**src/rtl/atomic_req_arbiter_pkg.sv**
```systemverilog
// Shared atomic types: the operation encoding carried to atomic_unit and the
// request-slot state of the arbiter.
package atomic_types;

  localparam int OP_W   = 4;
  localparam int ADDR_W = 32;
  localparam int DATA_W = 32;
  localparam int WARP_W = 6;
  localparam int LANE_W = 5;

  typedef enum logic [OP_W-1:0] {
    ATOM_ADD  = 4'd0,
    ATOM_SUB  = 4'd1,
    ATOM_MIN  = 4'd2,
    ATOM_MAX  = 4'd3,
    ATOM_AND  = 4'd4,
    ATOM_OR   = 4'd5,
    ATOM_XOR  = 4'd6,
    ATOM_EXCH = 4'd7,
    ATOM_CAS  = 4'd8
  } atomic_op_e;

  typedef enum logic {
    ARB_IDLE  = 1'b0,
    ARB_ISSUE = 1'b1
  } atomic_arb_state_e;

endpackage

```
**src/rtl/atomic_req_arbiter_rr_priority_arbiter.sv**
```systemverilog
// Combinational round-robin pick: first set request bit scanning upward from
// the slot after i_rr_ptr, wrapping modulo NUM_REQ.
module rr_priority_arbiter
  import atomic_types::*;
#(
  parameter  int NUM_REQ = 4,
  localparam int ID_W    = $clog2(NUM_REQ)
) (
  input  logic [NUM_REQ-1:0] i_req,
  input  logic [ID_W-1:0]    i_rr_ptr,
  output logic [NUM_REQ-1:0] o_grant,
  output logic [ID_W-1:0]    o_grant_idx
);

  logic w_found;

  always_comb begin
    w_found     = 1'b0;
    o_grant_idx = '0;
    for (int i = 1; i <= NUM_REQ; i++) begin
      if (!w_found && i_req[(int'(i_rr_ptr) + i) % NUM_REQ]) begin
        w_found     = 1'b1;
        o_grant_idx = ID_W'((int'(i_rr_ptr) + i) % NUM_REQ);
      end
    end
    o_grant = w_found ? (NUM_REQ'(1) << o_grant_idx) : '0;
  end

endmodule

```
**src/rtl/atomic_req_arbiter.sv**
```systemverilog
// Round-robin share of one atomic_unit among NUM_REQ requesters, with an
// in-order ID FIFO for response routing. Define ATOMIC_ARB_PERF_EN for counters.
module atomic_req_arbiter
  import atomic_types::*;
#(
  parameter  int NUM_REQ         = 4,
  parameter  int MAX_OUTSTANDING = 4,
  localparam int ID_W            = $clog2(NUM_REQ),
  localparam int CNT_W           = $clog2(MAX_OUTSTANDING) + 1
) (
  input  logic                    clk,
  input  logic                    rst,
  input  logic [NUM_REQ-1:0]      in_valid,
  output logic [NUM_REQ-1:0]      in_ready,
  input  logic [4*NUM_REQ-1:0]    in_op,
  input  logic [32*NUM_REQ-1:0]   in_address,
  input  logic [32*NUM_REQ-1:0]   in_data,
  input  logic [32*NUM_REQ-1:0]   in_compare_data,
  input  logic [6*NUM_REQ-1:0]    in_warp_id,
  input  logic [5*NUM_REQ-1:0]    in_lane_id,
  output logic [NUM_REQ-1:0]      out_resp_valid,
  input  logic [NUM_REQ-1:0]      out_resp_ready,
  output logic [31:0]             out_resp_data,
  output logic [5:0]              out_resp_warp_id,
  output logic [4:0]              out_resp_lane_id,
  output logic                    au_req_valid,
  input  logic                    au_req_ready,
  output logic [3:0]              au_req_op,
  output logic [31:0]             au_req_address,
  output logic [31:0]             au_req_data,
  output logic [31:0]             au_req_compare_data,
  output logic [5:0]              au_req_warp_id,
  output logic [4:0]              au_req_lane_id,
  input  logic                    au_resp_valid,
  output logic                    au_resp_ready,
  input  logic [31:0]             au_resp_data,
  input  logic [5:0]              au_resp_warp_id,
  input  logic [4:0]              au_resp_lane_id,
  output logic [CNT_W-1:0]        outstanding,
  output logic                    orphan_err,
  output logic [31:0]             grant_count,
  output logic [31:0]             conflict_count
);

  localparam int PTR_W = CNT_W - 1;

  atomic_arb_state_e r_state, w_state_nxt;
  logic [ID_W-1:0]    r_rr_ptr, w_win_idx, w_head;
  logic [NUM_REQ-1:0] w_win_onehot;
  logic               w_can_grant, w_grant, w_empty, w_pop, w_orphan;
  logic [ID_W-1:0]    r_fifo [MAX_OUTSTANDING];
  logic [PTR_W-1:0]   r_wr_ptr, r_rd_ptr;
  logic [CNT_W-1:0]   r_count;
  logic               r_orphan_err;
  atomic_op_e         r_req_op;
  logic [31:0]        r_req_address, r_req_data, r_req_compare_data;
  logic [5:0]         r_req_warp_id;
  logic [4:0]         r_req_lane_id;

  rr_priority_arbiter #(.NUM_REQ(NUM_REQ)) u_rr (
    .i_req       (in_valid),
    .i_rr_ptr    (r_rr_ptr),
    .o_grant     (w_win_onehot),
    .o_grant_idx (w_win_idx)
  );

  // Credit uses the registered occupancy only; a same-cycle pop frees nothing.
  assign w_can_grant = ((r_state == ARB_IDLE) || au_req_ready) &&
                       (r_count < CNT_W'(MAX_OUTSTANDING));
  assign w_grant     = w_can_grant && (|in_valid);
  assign in_ready    = w_grant ? w_win_onehot : '0;

  // Handshakes: a transfer happens on a clock edge where valid && ready; a
  // valid source holds its payload stable until that edge.
  always_comb begin
    w_state_nxt = r_state;
    case (r_state)
      ARB_IDLE:  if (w_grant) w_state_nxt = ARB_ISSUE;
      ARB_ISSUE: if (au_req_ready) w_state_nxt = w_grant ? ARB_ISSUE : ARB_IDLE;
      default:   w_state_nxt = ARB_IDLE;
    endcase
  end

  always_ff @(posedge clk) begin
    if (rst) begin
      r_state            <= ARB_IDLE;
      r_rr_ptr           <= ID_W'(NUM_REQ - 1);
      r_req_op           <= ATOM_ADD;
      r_req_address      <= '0;
      r_req_data         <= '0;
      r_req_compare_data <= '0;
      r_req_warp_id      <= '0;
      r_req_lane_id      <= '0;
    end else begin
      r_state <= w_state_nxt;
      if (w_grant) begin
        r_rr_ptr           <= w_win_idx;
        r_req_op           <= atomic_op_e'(in_op[32'(w_win_idx)*4 +: 4]);
        r_req_address      <= in_address[32'(w_win_idx)*32 +: 32];
        r_req_data         <= in_data[32'(w_win_idx)*32 +: 32];
        r_req_compare_data <= in_compare_data[32'(w_win_idx)*32 +: 32];
        r_req_warp_id      <= in_warp_id[32'(w_win_idx)*6 +: 6];
        r_req_lane_id      <= in_lane_id[32'(w_win_idx)*5 +: 5];
      end
    end
  end

  assign au_req_valid        = (r_state == ARB_ISSUE);
  assign au_req_op           = r_req_op;
  assign au_req_address      = r_req_address;
  assign au_req_data         = r_req_data;
  assign au_req_compare_data = r_req_compare_data;
  assign au_req_warp_id      = r_req_warp_id;
  assign au_req_lane_id      = r_req_lane_id;

  assign w_empty  = (r_count == '0);
  assign w_head   = r_fifo[r_rd_ptr];
  assign w_pop    = au_resp_valid && !w_empty && out_resp_ready[w_head];
  assign w_orphan = au_resp_valid && w_empty;

  assign out_resp_valid   = (au_resp_valid && !w_empty) ? (NUM_REQ'(1) << w_head) : '0;
  assign au_resp_ready    = w_empty ? 1'b1 : out_resp_ready[w_head];
  assign out_resp_data    = au_resp_data;
  assign out_resp_warp_id = au_resp_warp_id;
  assign out_resp_lane_id = au_resp_lane_id;

  always_ff @(posedge clk) begin
    if (w_grant) r_fifo[r_wr_ptr] <= w_win_idx;
  end

  always_ff @(posedge clk) begin
    if (rst) begin
      r_wr_ptr     <= '0;
      r_rd_ptr     <= '0;
      r_count      <= '0;
      r_orphan_err <= 1'b0;
    end else begin
      if (w_grant) r_wr_ptr <= r_wr_ptr + 1'b1;
      if (w_pop)   r_rd_ptr <= r_rd_ptr + 1'b1;
      case ({w_grant, w_pop})
        2'b10:   r_count <= r_count + 1'b1;
        2'b01:   r_count <= r_count - 1'b1;
        default: r_count <= r_count;
      endcase
      if (w_orphan) r_orphan_err <= 1'b1;
    end
  end

  assign outstanding = r_count;
  assign orphan_err  = r_orphan_err;

`ifdef ATOMIC_ARB_PERF_EN
  logic [31:0] r_grant_count, r_conflict_count;
  logic        w_conflict;

  // Clearing the lowest set bit leaves something only if two or more were set.
  assign w_conflict = |(in_valid & (in_valid - 1'b1));

  always_ff @(posedge clk) begin
    if (rst) begin
      r_grant_count    <= '0;
      r_conflict_count <= '0;
    end else begin
      if (w_grant && (r_grant_count != '1))       r_grant_count    <= r_grant_count + 1'b1;
      if (w_conflict && (r_conflict_count != '1)) r_conflict_count <= r_conflict_count + 1'b1;
    end
  end

  assign grant_count    = r_grant_count;
  assign conflict_count = r_conflict_count;
`else
  assign grant_count    = '0;
  assign conflict_count = '0;
`endif

endmodule

```
**config.mk**
```make
export PLATFORM = asap7
export DESIGN_NAME = atomic_req_arbiter
export DESIGN_NICKNAME = d
export VERILOG_FILES = /design/src/rtl/atomic_req_arbiter_pkg.sv /design/src/rtl/atomic_req_arbiter_rr_priority_arbiter.sv /design/src/rtl/atomic_req_arbiter.sv
export SDC_FILE = /design/constraint.sdc
export NUM_CORES = 1
export LEC_CHECK = 0
export ABC_CLOCK_PERIOD_IN_PS = 380
export BUFFER_PORTS_ARGS = -buffer_cell BUFx2_ASAP7_75t_R
export CAP_MARGIN = 20
export CORE_AREA = 1 1 24 24.2
export CORNER = BC
export DETAILED_ROUTE_END_ITERATION = 8
export DIE_AREA = 0 0 25 25.2
export PLACE_DENSITY = 0.69
export REMOVE_ABC_BUFFERS = 1
export SYNTH_ARGS = -nofsm -noshare
export SYNTH_HDL_FRONTEND = slang
export SYNTH_HIERARCHICAL = 1
export SYNTH_MINIMUM_KEEP_SIZE = 0
export SYNTH_SLANG_ARGS = --single-unit
```
**constraint.sdc**
```tcl
# times in ps, capacitances in fF
create_clock -name clk -period 380 [get_ports clk]
set_input_delay 95 -clock clk [delete_from_list [all_inputs] [get_ports clk]]
set_output_delay 95 -clock clk [all_outputs]
set_load 5 [all_outputs]
```
## Word-level counts from Yosys, hierarchy flattened

Memories as Yosys holds them, arrays and structs flattened. A register that Yosys moved wholly into a read port is not among the register bits.
Cells that the tools add are included.
W data, S select, Z words.

| storage, ports and cells | value |
|---|---|
| register bits after elaboration | 122 |
| bits in writable memories | 8 |
| bits of input ports | 499 |
| logic and storage cells | 97 |
| memories kept | 1 |

Memory list:

| memory | words | width | read ports | clocked after Yosys merged registers in | wr ports | line | RTL |
|---|---|---|---|---|---|---|---|
| r_fifo | 4 | 2 | 1 | 1 | 1 | atomic_req_arbiter.sv:51 | `logic [ID_W-1:0] r_fifo [MAX_OUTSTANDING];` |

| cells by class | value |
|---|---|
| add/subtract/negate cells | 8 |
| multiply operators | 2 |
| order comparisons | 6 |
| equality and inequality tests | 2 |
| shift-type cells | 8 |
| multiplexer cells | 33 |
| bitwise logic cells | 5 |
| reductions and logical operators | 20 |

Operator list:

| cell | number |
|---|---|
| $shiftx A128 B8 Y32 | 3 |
| $shiftx A24 B6 Y6 | 1 |
| $shiftx A20 B6 Y5 | 1 |
| $mux W1 | 17 |
| $lt A3 B4 Y1 const B | 4 |
| $shiftx A16 B5 Y4 | 1 |
| $mux W2 | 6 |
| $mux W4 | 3 |
| $bmux W1 S2 | 5 |
| $add A2 B1 Y2 const B | 4 |
| $logic_and A1 B1 Y1 | 8 |
| $reduce_or A2 Y1 | 4 |
| $shl A1 B2 Y4 const A | 2 |
| $pmux W3 S2 | 1 |
| $mul A2 B3 Y5 const B | 1 |
| $add A2 B2 Y2 const B | 2 |
| $and A1 B1 Y1 const A | 4 |
| $logic_not A1 Y1 | 4 |
| $mul A2 B2 Y4 const B | 1 |
| $reduce_or A4 Y1 | 1 |
| $add A3 B1 Y3 const B | 1 |
| $logic_not A3 Y1 | 1 |
| $lt A2 B3 Y1 const B | 1 |
| $lt A3 B3 Y1 const B | 1 |
| other kinds (7) | 7 |

## Depth between registers and ports, before layout

Gate-level depths: netlist of the first run.

| logic depth | value |
|---|---|
| depth after elaboration | 19 |
| gate-level depth with buffers | 13 |

## By module

The synthesis of the first run kept the hierarchy.

Modules (own cells, without submodules):

| module | times used | cells an instance | area each (um2) | seq. area each (um2) |
|---|---|---|---|---|
| atomic_req_arbiter | 1 | 1393 | 146.456 | 38.491 |
| rr_priority_arbiter | 1 | 31 | 3.193 | 0.000 |

## Worst setup path after synthesis of the first run

OpenSTA, ideal clock, no wires.

| path | value |
|---|---|
| path kind | input to output |
| start point | in in_valid[1] |
| end point | out in_ready[0] |
| data arrival time | 230.3 ps |
| setup slack | 54.7 ps |
| stages on the path | 7 |
| buffers on the path | 3 |
| path through | OR4x1 > AND2x2 > OA21x2 > BUFx6f > BUFx3 > BUFx2 > AND2x2 |

| on the way | value |
|---|---|
| cells in the longest elaborated chain, start to end | 16 |
| elaborated cells between the ends (all ways) | 31 |
| those cells by class | shift (1); mux (22); reduce/logical (8) |

RTL lines:

| element | line | RTL |
|---|---|---|
| start, declared | atomic_req_arbiter.sv:13 | `input logic [NUM_REQ-1:0] in_valid,` |
| $bmux W1 S2 | atomic_req_arbiter_rr_priority_arbiter.sv:21 | `if (!w_found && i_req[(int'(i_rr_ptr) + i) % NUM_REQ]) begin` |
| $mux W1 (not written as such) (2 in a row) | atomic_req_arbiter_rr_priority_arbiter.sv:21 |  |
| $mux W1 | atomic_req_arbiter_rr_priority_arbiter.sv:21 |  |
| $logic_not A1 Y1 | atomic_req_arbiter_rr_priority_arbiter.sv:21 |  |
| $logic_and A1 B1 Y1 | atomic_req_arbiter_rr_priority_arbiter.sv:21 |  |
| $mux W1 | atomic_req_arbiter_rr_priority_arbiter.sv:21 |  |
| $logic_not A1 Y1 | atomic_req_arbiter_rr_priority_arbiter.sv:21 |  |
| $logic_and A1 B1 Y1 | atomic_req_arbiter_rr_priority_arbiter.sv:21 |  |
| $mux W1 | atomic_req_arbiter_rr_priority_arbiter.sv:21 |  |
| $logic_not A1 Y1 | atomic_req_arbiter_rr_priority_arbiter.sv:21 |  |
| $logic_and A1 B1 Y1 | atomic_req_arbiter_rr_priority_arbiter.sv:21 |  |
| $mux W2 | atomic_req_arbiter_rr_priority_arbiter.sv:21 |  |
| $shl A1 B2 Y4 | atomic_req_arbiter_rr_priority_arbiter.sv:26 | `o_grant = w_found ? (NUM_REQ'(1) << o_grant_idx) : '0;` |
| $mux W4 | atomic_req_arbiter_rr_priority_arbiter.sv:26 |  |
| $mux W4 (*) | atomic_req_arbiter.sv:71 | `assign in_ready = w_grant ? w_win_onehot : '0;` |
| end, declared | atomic_req_arbiter.sv:14 | `output logic [NUM_REQ-1:0] in_ready,` |

Every way passes the cells marked *; elsewhere a longest branch is shown, timed or not. The select of a mux whose other input is x is not followed.

## Worst setup path after layout of the first run

| path | value |
|---|---|
| start point | reg r_rr_ptr[1] |
| end point | reg r_req_address[4] (netlist: au_req_address[4]) |

| on the way | value |
|---|---|
| cells in the longest elaborated chain, start to end | 15 |
| elaborated cells between the ends (all ways) | 30 |
| those cells by class | add/sub (4); shift (1); mux (19); reduce/logical (6) |

RTL lines:

| element | line | RTL |
|---|---|---|
| start, declared | atomic_req_arbiter.sv:48 | `logic [ID_W-1:0] r_rr_ptr, w_win_idx, w_head;` |
| start signal, assigned | atomic_req_arbiter.sv:87 | `r_rr_ptr <= ID_W'(NUM_REQ - 1);` |
| start signal, assigned | atomic_req_arbiter.sv:97 | `r_rr_ptr <= w_win_idx;` |
| $add A2 B1 Y2 | atomic_req_arbiter_rr_priority_arbiter.sv:21 |  |
| $bmux W1 S2 | atomic_req_arbiter_rr_priority_arbiter.sv:21 |  |
| $mux W1 (not written as such) (2 in a row) | atomic_req_arbiter_rr_priority_arbiter.sv:21 |  |
| $mux W1 | atomic_req_arbiter_rr_priority_arbiter.sv:21 |  |
| $logic_not A1 Y1 | atomic_req_arbiter_rr_priority_arbiter.sv:21 |  |
| $logic_and A1 B1 Y1 | atomic_req_arbiter_rr_priority_arbiter.sv:21 |  |
| $mux W1 | atomic_req_arbiter_rr_priority_arbiter.sv:21 |  |
| $logic_not A1 Y1 | atomic_req_arbiter_rr_priority_arbiter.sv:21 |  |
| $logic_and A1 B1 Y1 | atomic_req_arbiter_rr_priority_arbiter.sv:21 |  |
| $mux W1 | atomic_req_arbiter_rr_priority_arbiter.sv:21 |  |
| $logic_not A1 Y1 | atomic_req_arbiter_rr_priority_arbiter.sv:21 |  |
| $logic_and A1 B1 Y1 | atomic_req_arbiter_rr_priority_arbiter.sv:21 |  |
| $mux W2 (*) | atomic_req_arbiter_rr_priority_arbiter.sv:21 |  |
| named net w_win_idx[0] | atomic_req_arbiter.sv:48 |  |
| $shiftx A128 B8 Y32 (*) | atomic_req_arbiter.sv:99 | `r_req_address <= in_address[32'(w_win_idx)*32 +: 32];` |
| end signal, assigned | atomic_req_arbiter.sv:99 |  |
| end, declared | atomic_req_arbiter.sv:56 | `logic [31:0] r_req_address, r_req_data, r_req_compare_data;` |

Mark *: on every way through the listed nets, which the timed path passes. The rest lies on a longest branch. The select of a mux whose other input is x is not followed.
A chain may end at the register's enable or synchronous reset.

==> results of run 1 <==
-- metrics by stage --
step	std cells	area [um2]	utilization (%)
2_1_floorplan	1264	136	-
3_3_place_gp	2055	188	35.7
3_5_place_dp	2055	188	35.7
4_1_cts	2086	195	37.1
5_1_grt	2086	195	37.1
6_report	2086	195	37.1
-- layer usage --
metal  global-route usage, %  part of all wire (%)
M2                      18.4                    34
M3                      15.6                    39
M4                      6.91                    17
M5                      4.57                   7.8
M6                      1.60                   1.7
M7                         0                     0
-- registers in the layout, indices dropped and copies added (netlist names), named ones only --
| register | cells |
|---|---|
| au_req_address | 32 |
| r_rr_ptr | 2 |
| au_req_lane_id | 5 |
| au_req_valid | 1 |
| r_rd_ptr | 2 |
| au_req_data | 32 |
| au_req_op | 4 |
| au_req_warp_id | 6 |
| au_req_compare_data | 32 |
| outstanding | 3 |
| r_fifo | 8 |
| orphan_err | 1 |
| r_wr_ptr | 2 |
-- layout make-up --
cell class | instances | area, um2 | area share [%]
multi-input combinational | 850 | 84.9 | 43.5
timing repair buffer | 621 | 47.3 | 24.2
sequential | 132 | 38.5 | 19.7
inverter | 218 | 9.59 | 4.92
clock buffer | 26 | 6.74 | 3.45
tap | 170 | 4.96 | 2.54
tie | 64 | 2.80 | 1.43
clock inverter | 5 | 0.423 | 0.217
-- worst max-delay path, stage by stage (launching register included) --
cell	delay, ps
DFFHQNx1	37
INVx1	28
INVx1	21
AO21x1	20
AO32x1	21
AO21x2	21
BUFx6f	17
INVx3	18
BUFx24	23
AO21x1	22
AND3x1	17
AO221x1	15
AND2x2	15
-- power by group through the flow --
stage	Combinational [uW]	Clock [uW]	Sequential [uW]
floorplan	1670	0	841
global placement	1800	0	847
detailed placement	1810	0	848
CTS	1820	777	834
global route	1890	798	839
finish	1820	767	833
-- worst max path at each step --
stage / startpoint / endpoint / slack [ps] / cells past startpoint
after CTS: register / au_resp_ready / 28 / 7
after global placement: in_valid[3] / au_req_address[29] / 21 / 12
final: r_rr_ptr[1] / au_req_address[4] / 18 / 12
after detailed placement: in_valid[3] / au_req_compare_data[16] / 15 / 12
after global routing: register / au_resp_ready / 22 / 7
after floorplan: in_valid[3] / au_req_address[0] / -1248 / 9
-- Yosys cell counts (2+ instances only) --
master and n:
NAND2x1 97, AO22x2 2, AO21x1 155, OA21x2 15, BUFx2 212, AO21x2 3
INVx1 217, OAI21x1 43, AOI221x1 3, AOI21x1 5, OA211x2 127, OR3x1 4
BUFx6f 4, XNOR2x1 2, AO221x1 70, AND3x1 77, AND2x2 230, OR2x2 3
DFFHQNx1 132, NOR2x1 7, BUFx3 6
-- logic make-up after synthesis --
kind of cell,count (synthesis),share of synthesized area [%]
buffers and inverters,441,17.5
AOI/OAI and AO/OA,427,31.8
and+or+nand+nor,420,24.6
DFF,132,25.7
xor gates and xnor gates,3,0.341
other,1,0.0292
==> impl_metrics.ini, run 1 <==
[floorplanning]
initial_core_util_pct = 28.4
fp.dieH_um = 25.2
die_x_um = 25
core_area_um2 = 527
rows = 85
die-area_um2 = 630
io-pin-count = 731

[routing]
wl_m4_um = 865
drtIter0Drc = 340
via_count = 14200
drc = 0
wl_um = 5010
vias_per_cell = 6.81
m3WireLength_um = 1950
drt_pass1_iterations = 4
wl_m2_um = 1720
wl_per_cell_um = 2.40
ant_nets = 0

[sta]
finalSetupViolCount = 0
setup_ws_ps = 17.9
finalHoldViolations = 0
finClkSkew_ps = 9.82
rsz0062_at_grt = no
tightest_slew_ps = 148
final.period_utilization_pct = 95.3
maxSlewHeadroom_pct = 53.7
timing.hold.ws_ps = 45.1
report.final.slew_viol_count = 0
timing.setup.tns_ps = 0
min_period_ps = 362
max_freq_mhz = 2760

[cts]
numCtsBuffers = 17
htree_levels = 4
cts_tree = done
clk_path_buf_depth = 2
numClockSinks = 132
cts_setup_buffers = 0
cts_resized = 0
clk_pin_slew_ps = 10
root_buffer = BUFx8
cts_hold_buf = 0
clk_latency_ps = 66

[synth]
synth_area_um2 = 150
yosysTopAreaCell = DFFHQNx1
postSynthCellCount = 1424
ys_seq_area_share_pct = 25.7
synth_area_leaders = DFFHQNx1 26%, AND2x2 13%, BUFx2 10%, OA211x2 9.9%, AO21x1 9.1%
synth_top_area_share_pct = 25.7
syn_avg_cell_area_um2 = 0.105
ys_types = 31
yosys_warnings = 33
synthFlopType = DFFHQNx1
synth-async-reset-ratio_pct = 0
ys_ff_latch = 132

[global_route]
grt_usage_pct = 9.30
overflow = 0
grt_first_pass_wirelength_um = 7300
grt_max_degree = 71
first_global_vias = 13800

[setup_path]
reg2reg_from = r_rr_ptr[1]
reg2reg_depth = 12
r2r-end = au_req_address[4]
crit_path_start_kind = register
r2r_setup_slack_ps = 18
cp_max_fo = 68
worstSetupPathType = register to register
worstPathRequired_ps = 429
endpoint_kind = register
arrival_ps = 411

[power_and_ir_drop]
p_int_uw = 2150
totalPowerFinal_uw = 3420
p_seq_share_pct = 24.4
swShare_pct = 37.1
vdd_drop_max_mv = 4.38
p_switching_uw = 1270
cellLeakagePower_uw = 0.121
clock_power_share_pct = 22.5
pwr_density_cell_mw_per_mm2 = 17500
combPwrFrac_pct = 53.2

[placed_design]
pre_cts_ws_ps = 15.0
place.gp.congestion = 0.620
dp_hpwl_um = 4070
port_buffers = 580

[final_layout]
fillers = 2518
diodes = 0
final_nets = 2403
final_layout_size_suffix_gt1_share_pct = 54.2
final_common_cell = BUFx2
final_cell_mix = 582 x BUFx2, 230 x AND2x2, 215 x INVx1
syn2layout_area_growth_pct = 30.4

[run_status]
outcome = finished clean

[flow_run]
drv_cap = 0

[hold_path]
hold_end = outstanding[2]
holdCritStartpoint = rst
worstHoldPathCells = 2
hold_path_class = input port to register
(Power assumes the default switching activity.)
==> run 2, diff against run 1 <==
--- a/config.mk
+++ b/config.mk
@@ -12,6 +12,7 @@
 export CORNER = BC
 export DETAILED_ROUTE_END_ITERATION = 8
 export DIE_AREA = 0 0 25 25.2
+export MAX_ROUTING_LAYER = M5
 export PLACE_DENSITY = 0.69
 export REMOVE_ABC_BUFFERS = 1
 export SYNTH_ARGS = -nofsm -noshare
==> run 2 against run 1 <==
- flip-flop and latch count stayed put
- global-route usage is 2.7 points higher
- critical endpoint unchanged
- hold slack worse by 0.23 ps
- largest power group unchanged
- die area stayed put
==> impl_metrics.ini, run 2 (synthesis gave the netlist of run 1 again) <==
[placed_design]
place.gp.congestion = 0.697
port_buffers = 580
dp_hpwl_um = 4030

[routing]
drc = 0
drtIter0Drc = 385
via_count = 14100
drt_pass1_iterations = 4
vias_per_cell = 6.76
wl_per_cell_um = 2.38
wl_um = 4970
ant_nets = 0

[cts]
numCtsBuffers = 17
cts_resized = 0
clk_path_buf_depth = 2
root_buffer = BUFx8
htree_levels = 4
cts_tree = done
cts_setup_buffers = 0
numClockSinks = 132
cts_hold_buf = 0
clk_pin_slew_ps = 9
clk_latency_ps = 69

[power_and_ir_drop]
cellLeakagePower_uw = 0.122
vdd_drop_max_mv = 4.35
pwr_density_cell_mw_per_mm2 = 17900

[sta]
max_freq_mhz = 2840
min_period_ps = 352
timing.hold.ws_ps = 44.8
report.final.slew_viol_count = 0
finClkSkew_ps = 13.6
final.period_utilization_pct = 92.8
finalSetupViolCount = 0
maxSlewHeadroom_pct = 47.4
tightest_slew_ps = 168
finalHoldViolations = 0
rsz0062_at_grt = no
timing.setup.tns_ps = 0

[setup_path]
worstSetupPathType = register to register
endpoint_kind = register
worstPathRequired_ps = 428
cp_max_fo = 68
arrival_ps = 401
crit_path_start_kind = register

[final_layout]
diodes = 0
fillers = 2503
final_nets = 2403
ff_latch_area_um2 = 38.5
final_layout_size_suffix_gt1_share_pct = 54.3
final_common_cell = BUFx2
multi_input_area_um2 = 84.9
final_cell_mix = 580 x BUFx2, 230 x AND2x2, 215 x INVx1
syn2layout_area_growth_pct = 31.1

[global_route]
grt_max_degree = 79
grt_first_pass_wirelength_um = 7290
overflow = 0
first_global_vias = 13600
grt_usage_pct = 12.0

[floorplanning]
initial_core_util_pct = 28.4
fp.dieH_um = 25.2
io-pin-count = 731
die-area_um2 = 630
core_area_um2 = 527
rows = 85
die_x_um = 25

[flow_run]
drv_cap = 0

[run_status]
outcome = finished clean

[hold_path]
hold_path_class = register to register
## run 2: cell types whose count changed in the layout (fill, tap and decap cells not counted)
cell,change
BUFx24,+3
INVx6,+1
BUFx6f,+1
BUFx12,-2
BUFx3,-1
BUFx4f,+1
BUFx2,-2
## run 2: worst paths after layout
kind	from	to	slack, ps	depth (start not counted)
setup reg to reg	r_rr_ptr[1]	au_req_address[4]	28	12
hold / removal	r_rr_ptr[1]	r_rr_ptr[1]	45	2
setup / recovery	r_rr_ptr[1]	au_req_address[4]	28	12
hold reg to reg	r_rr_ptr[1]	r_rr_ptr[1]	45	2
## run 2: cell type report
cell class,instances,area share [%]
Timing Repair Buffer,621,24.1
Sequential cell,132,19.6
Inverter,218,4.89
Tap cell,170,2.53
Clock buffer,26,3.85
Tie cell,64,1.43
Multi-Input combinational cell,850,43.3
Clock inverter,6,0.275
## run 2: routing by layer
| layer | vias up | global-route usage [%] | wire length (um) |
|---|---|---|---|
| M1 | 5527 | - | - |
| M2 | 6973 | 18.8 | 1780 |
| M3 | 1172 | 15.6 | 1930 |
| M4 | 446 | 7.54 | 882 |
| M5 | 0 | 4.19 | 376 |
| M6 | 0 | - | 0 |
| M7 | - | - | 0 |
## run 2: power by group
group	internal, uW	switching (uW)
Sequential	774	58.6
Combinational	864	957
Clock	589	267
Total	2230	1280
## run 2: critical path, cell delays in order (launching register included)
cell	delay, ps
DFFHQNx1	37
INVx1	27
INVx1	21
AO21x1	20
AO32x1	22
AO21x2	22
BUFx6f	19
INVx3	16
BUFx24	22
AO21x1	23
AND3x1	18
AO221x1	14
AND2x2	15
## run 2: metrics by stage
stage          util [%]  area, um2  total power (uW)  std cells  setup WS (ps)
2_1_floorplan         -        136              2510       1264          -1248
3_3_place_gp       35.7        188              2650       2055           21.2
3_5_place_dp       35.7        188              2660       2055           14.6
4_1_cts            37.2        196              3520       2087           30.1
5_1_grt            37.2        196              3630       2087           29.1
6_report           37.2        196              3510       2087           27.5
